==> config.mk <==
export PLATFORM = ihp-sg13g2
export DESIGN_NAME = seq_multiplier
export DESIGN_NICKNAME = d
export VERILOG_FILES = /design/src/rtl/seq_multiplier.sv
export SDC_FILE = /design/constraint.sdc
export NUM_CORES = 1
export LEC_CHECK = 0
export ABC_AREA = 1
export BUFFER_PORTS_ARGS = -buffer_cell sg13g2_buf_2
export CORE_UTILIZATION = 35
export CTS_BUF_LIST = sg13g2_buf_8
export DETAILED_ROUTE_END_ITERATION = 12
export GPL_TIMING_DRIVEN = 0
export MAX_ROUTING_LAYER = Metal4
export PLACE_DENSITY = 0.5
export SYNTH_ARGS = -nofsm -noshare
export SYNTH_HDL_FRONTEND = slang
export SYNTH_SLANG_ARGS = --single-unit
==> constraint.sdc <==
create_clock -name clk -period 3.2 [get_ports clk]
set_input_delay 0.32 -clock clk [delete_from_list [all_inputs] [get_ports clk]]
set_output_delay 0.32 -clock clk [all_outputs]
set_load 0.02 [all_outputs]
==> src/rtl/seq_multiplier.sv <==
// Iterative shift-add multiplier (MULT/MULTU): one partial-product step per cycle
// on operand magnitudes, followed by a single sign-correction cycle.
module seq_multiplier #(
  parameter int WIDTH = 32
) (
  input  logic               clk,
  input  logic               rst,
  input  logic               start,
  input  logic               is_signed,
  input  logic [WIDTH-1:0]   a,
  input  logic [WIDTH-1:0]   b,
  output logic [2*WIDTH-1:0] s,
  output logic               busy,
  output logic               done
);

  localparam int CW = $clog2(WIDTH);

  localparam logic [1:0] ST_IDLE = 2'd0;
  localparam logic [1:0] ST_RUN  = 2'd1;
  localparam logic [1:0] ST_FIX  = 2'd2;

  logic [1:0]         state_r;
  logic [CW-1:0]      cnt_r;
  logic [WIDTH-1:0]   mag_a_r;
  logic [WIDTH-1:0]   mag_b_r;
  logic [2*WIDTH-1:0] acc_r;
  logic               neg_r;
  logic [2*WIDTH-1:0] addend_s;

  // Unsigned magnitude; the most negative value maps to 2^(WIDTH-1) exactly.
  function automatic logic [WIDTH-1:0] mag_of(input logic [WIDTH-1:0] x, input logic sgn);
    if (sgn && x[WIDTH-1]) begin
      mag_of = ~x + {{(WIDTH-1){1'b0}}, 1'b1};
    end else begin
      mag_of = x;
    end
  endfunction

  // Multiplicand aligned to the current step's bit position.
  always_comb begin
    addend_s = {{WIDTH{1'b0}}, mag_a_r} << cnt_r;
  end

  // Control FSM, datapath and registered outputs.
  always_ff @(posedge clk) begin
    if (rst) begin
      state_r <= ST_IDLE;
      cnt_r   <= {CW{1'b0}};
      mag_a_r <= {WIDTH{1'b0}};
      mag_b_r <= {WIDTH{1'b0}};
      acc_r   <= {(2*WIDTH){1'b0}};
      neg_r   <= 1'b0;
      s       <= {(2*WIDTH){1'b0}};
      busy    <= 1'b0;
      done    <= 1'b0;
    end else if (start) begin
      // A start in any state discards whatever was in flight.
      state_r <= ST_RUN;
      cnt_r   <= {CW{1'b0}};
      mag_a_r <= mag_of(a, is_signed);
      mag_b_r <= mag_of(b, is_signed);
      acc_r   <= {(2*WIDTH){1'b0}};
      neg_r   <= is_signed & (a[WIDTH-1] ^ b[WIDTH-1]);
      busy    <= 1'b1;
      done    <= 1'b0;
    end else begin
      case (state_r)
        ST_RUN: begin
          if (mag_b_r[0]) begin
            acc_r <= acc_r + addend_s;
          end
          mag_b_r <= mag_b_r >> 1;
          cnt_r   <= cnt_r + {{(CW-1){1'b0}}, 1'b1};
          done    <= 1'b0;
          if (cnt_r == CW'(WIDTH-1)) begin
            state_r <= ST_FIX;
          end
        end
        ST_FIX: begin
          s       <= neg_r ? (~acc_r + {{(2*WIDTH-1){1'b0}}, 1'b1}) : acc_r;
          done    <= 1'b1;
          busy    <= 1'b0;
          state_r <= ST_IDLE;
        end
        ST_IDLE: begin
          done <= 1'b0;
        end
        default: begin
          state_r <= ST_IDLE;
          busy    <= 1'b0;
          done    <= 1'b0;
        end
      endcase
    end
  end

endmodule

==> flow_metrics.env, run 1 <==
export IMPL_status="finished, violations left"
export IMPL_violations="negative setup slack"
export IMPL_rsz0062_at_grt="true"
export IMPL_place_hpwl_um=60600
export IMPL_slew_limit_headroom_pct=80.7
export IMPL_syn_area_sq_um=28300
export IMPL_wl_metal4_um=3870
export IMPL_well_tap_count=0
export IMPL_cts_made_buffers=31
export IMPL_slew_violations=0
export IMPL_layout_drive_gt1_share_pct=16.9
export IMPL_cts_sinks=202
export IMPL_synth_area_leader_cell="dfrbpq_1"
export IMPL_antenna_left=0
export IMPL_mostFrequentLayoutCells="buf_1, nand2_1, o21ai_1"
export IMPL_start_util_pct=35.7
export IMPL_cts_tree="built"
export IMPL_fmax_mhz=223
export IMPL_seq_area_sq_um=9900
export IMPL_grt_overflow_total=0
export IMPL_post_drt_wl_per_cell_um=24.8
export IMPL_setup_ws_ns=-1.28
export IMPL_max_stage_delay_ns=0.18
export IMPL_synthDistinctLibCells=36
export IMPL_drt_metal2_wl_um=43400
export IMPL_arrival_ns=4.65
export IMPL_syn_area_per_cell_sq_um=12.3
export IMPL_drt_pre_antenna_iters=6
export IMPL_ios=134
export IMPL_stdcell_area_sq_um=37600
export IMPL_syn_to_final_growth_pct=32.9
export IMPL_worst_path_most_repeated_cell="buf_1"
export IMPL_grt_usage_pct=13.8
export IMPL_synth_seq_area_share_pct=35.0
export IMPL_final_common_cell="buf_1"
export IMPL_fin_crit_sh_pct=140
export IMPL_dieArea_sq_um=102000
export IMPL_endpoint_kind="flop"
export IMPL_die_w_um=319
export IMPL_critPathRequiredTime_ns=3.36
export IMPL_cts_hold_buf=0
export IMPL_start_kind="flop"
export IMPL_cts_buffer_depth=3
export IMPL_hp_class="input pin to flop"
export IMPL_drv_cap=0
export IMPL_vias=18100
export IMPL_setup_viol=58
export IMPL_nets=3298
export IMPL_fillers=5045
export IMPL_clk_pin_slew_worst_paths_ns=0.04
export IMPL_placed_cell_area_sq_um=31800
export IMPL_rows=74
export IMPL_post_route_min_period_ns=4.48
export IMPL_ys_ff_latch=202
export IMPL_clock_latency_ns=0.30
export IMPL_critPathKind="flop to flop"
export IMPL_synth_top_cell_area_share_pct=35.0
export IMPL_whs_ns=0.226
export IMPL_core_area_sq_um=79400
export IMPL_cpMaxStageDelayCell="dfrbpq_1"
export IMPL_clock_tree_root_cell="buf_8"
export IMPL_antenna_found_initial=0
export IMPL_clock_skew_ns=0.0199
export IMPL_drtIter0Drc=1102
export IMPL_insertedDiodeCount=0
export IMPL_wl_metal3_um=32900
export IMPL_yosys_top_cells_area="dfrbpq_1, nand2_1, o21ai_1, a21oi_1, nor2_1"
export IMPL_grt_pass1_wl_um=120000
export IMPL_hold_viol=0
export IMPL_wirelength_um=80200
export IMPL_leakagePower_nw=2750
export IMPL_yosysWarnings=1
export IMPL_grt_pass1_vias=17600
export IMPL_tightestPinTransition_ns=0.484
export IMPL_via_per_inst=5.58
export IMPL_synth_top_flop_cell="dfrbpq_1"
export IMPL_netlist_instances=2306
export IMPL_multiInputGateArea_sq_um=16700
export IMPL_place_gp_congestion=0.617
export IMPL_portBuffers=129
export IMPL_cp_max_fo=5
export IMPL_die_y_um=319
export IMPL_power_density_nw_per_um2=162
export IMPL_peakVddDrop_v=0.00698
export IMPL_fin_tns_setup_ns=-34.46
export IMPL_drc=0
export IMPL_grt_max_degree=9
export IMPL_drv_fanout=0
export IMPL_cts_max_level=2
what timing repair did:
action | CTS | global route
gates cloned | 0 | 0
setup buffers | 348 | 248
pin swaps | 67 | 134
setup endpoints to repair | 78 | 83
resized for setup | 179 | 187
logic make-up (layout without fill, tap and decap cells):
kind of cell    Yosys count  in the layout  share of synthesized area, %
compound gates          632            632                          21.5
xor+xnor                144            144                          7.39
buf+inv                 390           1117                          9.03
flops                   202            202                          35.0
mux                      19             19                          1.22
other cells               1            202                        0.0256
simple gates            918            918                          25.9
stage by stage:
stage	cells	setup WS, ns	power (mW)	util, %
global route	3234	-1.59	6.33	47.4
global placement	2636	-1.03	4.26	39.0
CTS	3101	-0.984	5.94	45.2
finish	3234	-1.28	6.07	47.4
detailed placement	2751	-1.59	4.30	40.1
floorplan	2507	-0.298	4.05	-
cell usage after synthesis (12+ instances only):
| cell type | n |
|---|---|
| a21o_1 | 41 |
| a21oi_1 | 236 |
| a221oi_1 | 14 |
| a22oi_1 | 66 |
| and2_1 | 25 |
| buf_1 | 147 |
| buf_2 | 12 |
| dfrbpq_1 | 202 |
| inv_1 | 221 |
| mux2_1 | 19 |
| nand2_1 | 431 |
| nand2b_1 | 47 |
| nand3_1 | 58 |
| nand3b_1 | 14 |
| nor2_1 | 232 |
| nor2_2 | 17 |
| nor2b_1 | 32 |
| nor3_1 | 24 |
| o21ai_1 | 273 |
| xnor2_1 | 113 |
| xor2_1 | 31 |
critical path: cells and delay by family, from the launching register on:
kind                      cells  cell delay [ns]
xor gates and xnor gates      1             0.12
DFF                           1             0.18
buffers and inverters        29             2.09
and+or+nand+nor              20             1.80
AOI/OAI and AO/OA             2             0.12
where the power goes:
part	internal, mW	switching [mW]
Sequential	3.50	0.0253
Combinational	0.457	0.598
Clock	0.786	0.705
path summary, 6_finish.rpt:
| check | start | endpoint | slack (ns) | cells after the start |
|---|---|---|---|---|
| worst max-delay path | acc_r[0] | s[29] | -1.28 | 52 |
| worst min-delay path | a[0] | mag_a_r[0] | 0.23 | 3 |
| worst max register to register | acc_r[0] | s[29] | -1.28 | 52 |
| worst min register to register | mag_a_r[20] | mag_a_r[20] | 0.30 | 2 |
layer usage:
metal / vias to the layer above / GRT usage [%] / share of wire, %
Metal3: 562 / 15.1 / 41
Metal4: 0 / 0.580 / 4.8
Metal1: 9351 / - / -
Metal5: - / - / 0
Metal2: 8142 / 25.5 / 54
flip-flops by register name, indices dropped and copies added (netlist names):
register,cells
acc_r,64
busy,1
cnt_r,5
done,1
mag_a_r,32
mag_b_r,32
neg_r,1
s,64
state_r,2
cell type report:
class                           count  share of cell area [%]
Buffer                            162                    3.98
Clock buffer                       34                    2.13
Clock inverter                      3                  0.0434
Inverter                          225                    3.44
Multi-Input combinational cell   1713                    44.5
Sequential cell                   202                    26.3
Tie cell                          202                    3.90
Timing Repair Buffer              693                    15.7
Power figures use the tool's default switching activity.
==> run 2, diff against run 1 <==
--- a/config.mk
+++ b/config.mk
@@ -5,7 +5,6 @@
 export SDC_FILE = /design/constraint.sdc
 export NUM_CORES = 1
 export LEC_CHECK = 0
-export ABC_AREA = 1
 export BUFFER_PORTS_ARGS = -buffer_cell sg13g2_buf_2
 export CORE_UTILIZATION = 35
 export CTS_BUF_LIST = sg13g2_buf_8
==> run 2 against run 1 <==
Effect of this change:
- the run still ends with negative setup slack unresolved
- setup slack improved by 0.59 ns
- register-to-register slack improved by 0.59 ns
- critical path depth decreased by 22
- combinational power shrank 12%
- maximum frequency rose by 15%
- sequential cell count is the same
- critical endpoint is now acc_r[52]
- first-iteration DRC count grew 14%
- routed wire length increased by 23%
- power fell by 2.4%
- die area increased by 16%
- clock skew rose by 0.0035 ns
==> flow_metrics.env, run 2 <==
export IMPL_syn_area_per_cell_sq_um=13.2
export IMPL_rsz0062_at_grt="true"
export IMPL_cts_made_buffers=31
export IMPL_post_drt_wl_per_cell_um=30.4
export IMPL_cts_buffer_depth=3
export IMPL_min_delay_start="b[0]"
export IMPL_endpoint_kind="flop"
export IMPL_start_kind="flop"
export IMPL_place_inst=2990
export IMPL_hold_viol=0
export IMPL_leakagePower_nw=3500
export IMPL_drt_metal2_wl_um=50000
export IMPL_slew_violations=0
export IMPL_hold_path_depth=3
export IMPL_well_tap_count=0
export IMPL_setup_ws_ns=-0.689
export IMPL_synth_top_cell_area_share_pct=29.6
export IMPL_cts_sinks=202
export IMPL_rrSetupSlack_ns=-0.69
export IMPL_clock_latency_ns=0.31
export IMPL_cp_max_fo=6
export IMPL_nets=3301
export IMPL_drv_fanout=0
export IMPL_timing_rr_end="acc_r[52]"
export IMPL_critPathTopFamily="compound AO/OA/AOI/OAI gates"
export IMPL_top_regs="acc_r x64, s x64"
export IMPL_whs_ns=0.246
export IMPL_synth_seq_area_share_pct=29.6
export IMPL_grt_max_degree=9
export IMPL_arrival_ns=4.06
export IMPL_internal_power_mw=4.67
export IMPL_drtIter0Drc=1256
export IMPL_synth_area_leader_cell="dfrbpq_1"
export IMPL_synthDistinctLibCells=34
export IMPL_slew_limit_headroom_pct=81.5
export IMPL_drt_pre_antenna_iters=5
export IMPL_antenna_found_initial=1
export IMPL_post_route_min_period_ns=3.89
export IMPL_cts_tree="built"
export IMPL_via_per_inst=6.01
export IMPL_startpoint="cnt_r[2]"
export IMPL_synth_most_common_cell="nor2_1"
export IMPL_power_switching_mw=1.26
export IMPL_yosys_top_cells_area="dfrbpq_1, nor2_1, xnor2_1, buf_1, mux4_1"
export IMPL_max_stage_delay_ns=0.27
export IMPL_grt_overflow_total=0
export IMPL_antenna_left=0
export IMPL_cts_max_level=2
export IMPL_die_w_um=344
export IMPL_clock_skew_ns=0.0234
export IMPL_seq_power_share_pct=59.1
export IMPL_insertedDiodeCount=0
export IMPL_clk_pin_slew_worst_paths_ns=0.03
export IMPL_place_gp_congestion=0.680
export IMPL_stdcell_area_sq_um=41300
export IMPL_place_hpwl_um=77500
export IMPL_portBuffers=124
export IMPL_r2r_start="cnt_r[2]"
export IMPL_rows=81
export IMPL_r2r_cells=30
export IMPL_cpMaxStageDelayCell="a221oi_1"
export IMPL_start_util_pct=35.4
export IMPL_wl_metal4_um=4570
export IMPL_hold_path_end="mag_b_r[0]"
export IMPL_clock_tree_root_cell="buf_8"
export IMPL_placed_cell_area_sq_um=37100
export IMPL_cts_hold_buf=0
export IMPL_ios=134
export IMPL_drc=0
export IMPL_mostFrequentLayoutCells="buf_1, nor2_1, nand2_1"
export IMPL_finalNonFillerCells=3237
export IMPL_yosysWarnings=1
export IMPL_drv_cap=0
export IMPL_netlist_instances=2537
export IMPL_critPathKind="flop to flop"
export IMPL_sw_frac_of_total_pct=21.3
export IMPL_crit_buf_inv=9
export IMPL_final_common_cell="buf_1"
export IMPL_dieArea_sq_um=118000
export IMPL_tightestPinTransition_ns=0.465
export IMPL_grt_usage_pct=14.5
export IMPL_fmax_mhz=257
export IMPL_synth_top_flop_cell="dfrbpq_1"
export IMPL_die_y_um=344
export IMPL_layout_drive_gt1_share_pct=13.8
export IMPL_pwr_share_clk_pct=25.3
export IMPL_core_area_sq_um=94500
export IMPL_synthTopCellsByCount="nor2_1, buf_1, nand2_1"
export IMPL_peakVddDrop_v=0.00536
export IMPL_syn_to_final_growth_pct=23.4
export IMPL_wirelength_um=98300
export IMPL_syn_area_sq_um=33400
export IMPL_status="finished, violations left"
export IMPL_vias=19400
export IMPL_critPathRequiredTime_ns=3.37
export IMPL_setup_viol=36
export IMPL_p_comb_share_pct=15.6
export IMPL_violations="negative setup slack"
export IMPL_grt_pass1_wl_um=144000
export IMPL_fin_crit_sh_pct=122
export IMPL_hp_class="input pin to flop"
export IMPL_finalPower_mw=5.93
export IMPL_ys_ff_latch=202
export IMPL_power_density_nw_per_um2=144
export IMPL_wl_metal3_um=43700
export IMPL_grt_pass1_vias=19600
-- run 2: repair_timing --
action                     4_1_cts  5_1_grt
pin swaps                       79      100
setup endpoints to repair       82       70
gates resized for setup        206      130
setup buffers                  223       85
-- run 2: how the worst max path moves through the flow --
| stage | end | depth (start not counted) |
|---|---|---|
| after CTS | s[63] | 28 |
| after floorplan | s[63] | 32 |
| after global routing | acc_r[52] | 30 |
| after global placement | s[63] | 32 |
| after detailed placement | acc_r[53] | 32 |
| final | acc_r[52] | 30 |
-- run 2: layer usage --
metal	GRT usage, %	vias up	part of all wire (%)
Metal1	-	9806	-
Metal2	25.2	8951	51
Metal3	17.2	684	44
Metal4	0.374	0	4.6
Metal5	-	-	0
-- run 2: final cells by class --
cell class / count / area (sq um)
tie: 202 / 1470
clock inverter: 3 / 16.3
multi-input combinational: 1928 / 21200
sequential: 202 / 9910
buffer: 279 / 2530
fill: 6039 / 53200
clock buffer: 34 / 802
timing repair buffer: 505 / 4920
inverter: 84 / 466
-- run 2: power by group through the flow --
| stage | clock (mW) | sequential (mW) | combinational (mW) |
|---|---|---|---|
| final | 1.50 | 3.50 | 0.926 |
| after global routing | 1.62 | 3.50 | 1.01 |
| after CTS | 1.53 | 3.50 | 0.885 |
| after detailed placement | 0 | 3.53 | 0.811 |
| after global placement | 0 | 3.53 | 0.774 |
| after floorplan | 0 | 3.53 | 0.553 |
-- run 2: cell families after synthesis --
group	share of synthesized area [%]
and+or+nand+nor	26.8
muxes	9.65
AOI/OAI and AO/OA	13.7
xor gates and xnor gates	11.2
DFF	29.6
other	0.0217
buffers and inverters	8.99
-- run 2: worst min-delay path, delay by kind of cell --
kind                   cells  cell delay (ns)
AO/OA/AOI/OAI              1             0.08
buffers and inverters      1             0.07
AND/OR/NAND/NOR            1             0.03
-- run 2: stage by stage --
| stage | worst slack (ns) | util, % | TNS [ns] |
|---|---|---|---|
| 6_report | -0.689 | 43.7 | -14.81 |
| 5_1_grt | -0.888 | 43.7 | -24.01 |
| 4_1_cts | -0.756 | 42.7 | -18.60 |
| 2_1_floorplan | -0.652 | - | -4.69 |
| 3_3_place_gp | -1.35 | 38.3 | -30.21 |
| 3_5_place_dp | -1.87 | 39.3 | -74.60 |
==> run 3, diff against run 2 <==
--- a/config.mk
+++ b/config.mk
@@ -12,6 +12,8 @@
 export GPL_TIMING_DRIVEN = 0
 export MAX_ROUTING_LAYER = Metal4
 export PLACE_DENSITY = 0.5
+export SETUP_SLACK_MARGIN = 0.02
+export SLEW_MARGIN = 25
 export SYNTH_ARGS = -nofsm -noshare
 export SYNTH_HDL_FRONTEND = slang
 export SYNTH_SLANG_ARGS = --single-unit
==> run 3 against run 2 <==
Effect of this change:
- the flow still finishes with violations (negative setup slack)
- critical path depth shrank 1
- non-clock buffer count grew 58
- final area grew 1.4%
- maximum frequency shrank 0.37%
- register-to-register slack is essentially flat
- sequential share of layout area shrank 0.35 points
- sequential cell count is the same
- largest power group unchanged
==> flow_metrics.env, run 3 (synthesized netlist as in run 2, its figures left out) <==
export IMPL_peakVddDrop_v=0.00856
export IMPL_seq_power_share_pct=59.1
export IMPL_drv_fanout=0
export IMPL_finalPower_mw=5.93
export IMPL_syn_to_final_growth_pct=25.1
export IMPL_cts_buffer_depth=3
export IMPL_fin_crit_sh_pct=122
export IMPL_clock_latency_ns=0.31
export IMPL_mostFrequentLayoutCells="buf_1, nor2_1, buf_2"
export IMPL_pwr_share_clk_pct=25.0
export IMPL_status="finished, violations left"
export IMPL_drc=0
export IMPL_clk_pin_slew_worst_paths_ns=0.04
export IMPL_setup_ws_ns=-0.704
export IMPL_max_stage_delay_ns=0.20
export IMPL_portBuffers=124
export IMPL_finalNonFillerCells=3295
export IMPL_well_tap_count=0
export IMPL_slew_violations=0
export IMPL_power_switching_mw=1.25
export IMPL_whs_ns=0.246
export IMPL_cts_sinks=202
export IMPL_fin_tns_setup_ns=-18.00
export IMPL_power_density_nw_per_um2=142
export IMPL_p_comb_share_pct=15.9
export IMPL_grt_pass1_wl_um=145000
export IMPL_worst_path_most_repeated_cell="buf_8"
export IMPL_rows=81
export IMPL_post_drt_wl_per_cell_um=29.9
export IMPL_dieArea_sq_um=118000
export IMPL_grt_pass1_vias=19800
export IMPL_insertedDiodeCount=0
export IMPL_drt_pre_antenna_iters=5
export IMPL_wirelength_um=98500
export IMPL_critPathTopFamily="simple AND/OR/NAND/NOR gates"
export IMPL_post_route_min_period_ns=3.90
export IMPL_fmax_mhz=256
export IMPL_hp_class="input pin to flop"
export IMPL_grt_usage_pct=14.6
export IMPL_leakagePower_nw=3470
export IMPL_drtIter0Drc=1169
export IMPL_internal_power_mw=4.68
export IMPL_start_util_pct=35.4
export IMPL_fin_util_pct=44.3
export IMPL_start_kind="flop"
export IMPL_ios=134
export IMPL_antenna_left=0
export IMPL_arrival_ns=4.07
export IMPL_place_gp_congestion=0.680
export IMPL_cts_made_buffers=31
export IMPL_fillers=6019
export IMPL_stdcell_area_sq_um=41800
export IMPL_violations="negative setup slack"
export IMPL_die_w_um=344
export IMPL_cpMaxStageDelayCell="and4_1"
export IMPL_crit_buf_inv=8
export IMPL_top_regs="acc_r x64, s x64"
export IMPL_drv_cap=0
export IMPL_wl_metal3_um=43300
export IMPL_core_area_sq_um=94500
export IMPL_grt_overflow_total=0
export IMPL_layout_drive_gt1_share_pct=14.0
export IMPL_drt_metal2_wl_um=48300
export IMPL_clock_tree_root_cell="buf_8"
export IMPL_slew_limit_headroom_pct=82.7
export IMPL_place_hpwl_um=77300
export IMPL_setup_viol=43
export IMPL_hold_viol=0
export IMPL_clock_skew_ns=0.0191
export IMPL_critPathRequiredTime_ns=3.36
export IMPL_place_inst=2990
export IMPL_rsz0062_at_grt="true"
export IMPL_grt_max_degree=9
export IMPL_nets=3359
export IMPL_dp_slack_ns=-1.80
export IMPL_cts_tree="built"
export IMPL_via_per_inst=5.95
export IMPL_cts_max_level=2
export IMPL_tightestPinTransition_ns=0.433
export IMPL_sw_frac_of_total_pct=21.0
export IMPL_vias=19600
export IMPL_wl_metal4_um=6860
export IMPL_final_common_cell="buf_1"
export IMPL_die_y_um=344
export IMPL_cp_max_fo=4
export IMPL_antenna_found_initial=1
export IMPL_critPathKind="flop to flop"
export IMPL_endpoint_kind="flop"
export IMPL_placed_cell_area_sq_um=37100
run 3: cell count changes in the layout (fill, tap and decap cells not counted), moves of 5 or more:
cell and delta:
nor2_2 -7, buf_2 +20, buf_1 +36, mux2_1 -5, nor2_1 +7, mux2_2 +5
run 3: final cells by class:
cell class / instances / area (sq um) / share of cell area (%)
timing repair buffer: 563 / 5450 / 13.0
sequential: 202 / 9900 / 23.7
clock buffer: 34 / 802 / 1.92
buffer: 279 / 2610 / 6.24
multi-input combinational: 1928 / 21100 / 50.5
clock inverter: 3 / 16.3 / 0.0390
inverter: 84 / 463 / 1.11
tie: 202 / 1470 / 3.50
run 3: routing by layer:
metal,GRT usage [%],part of all wire [%]
Metal4,1.02,7.0
Metal5,-,0
Metal3,17.2,44
Metal2,25.1,49
run 3: path summary, 6_finish.rpt:
path	cells past startpoint	slack, ns	from	to
setup / recovery	29	-0.70	acc_r[3]	s[62]
hold / removal	3	0.25	b[0]	mag_b_r[0]
setup reg to reg	29	-0.70	acc_r[3]	s[62]
hold reg to reg	2	0.31	s[14]	s[14]
run 3: power by group through the flow:
stage	Clock, mW	Combinational (mW)	Sequential (mW)
floorplan	0	0.554	3.53
global placement	0	0.775	3.53
detailed placement	0	0.811	3.53
CTS	1.52	0.908	3.50
global route	1.61	1.03	3.50
finish	1.48	0.943	3.50
run 3: what timing repair did:
| item | CTS | global route |
|---|---|---|
| pin swaps | 94 | 74 |
| endpoints found under the setup margin | 82 | 71 |
| setup buffers | 288 | 97 |
| hold buffers | 0 | 0 |
| gates resized for setup | 230 | 113 |
run 3: worst min-delay path: stages:
cell	delay [ns]
buf_2	0.07
a21oi_1	0.08
nor2_1	0.03
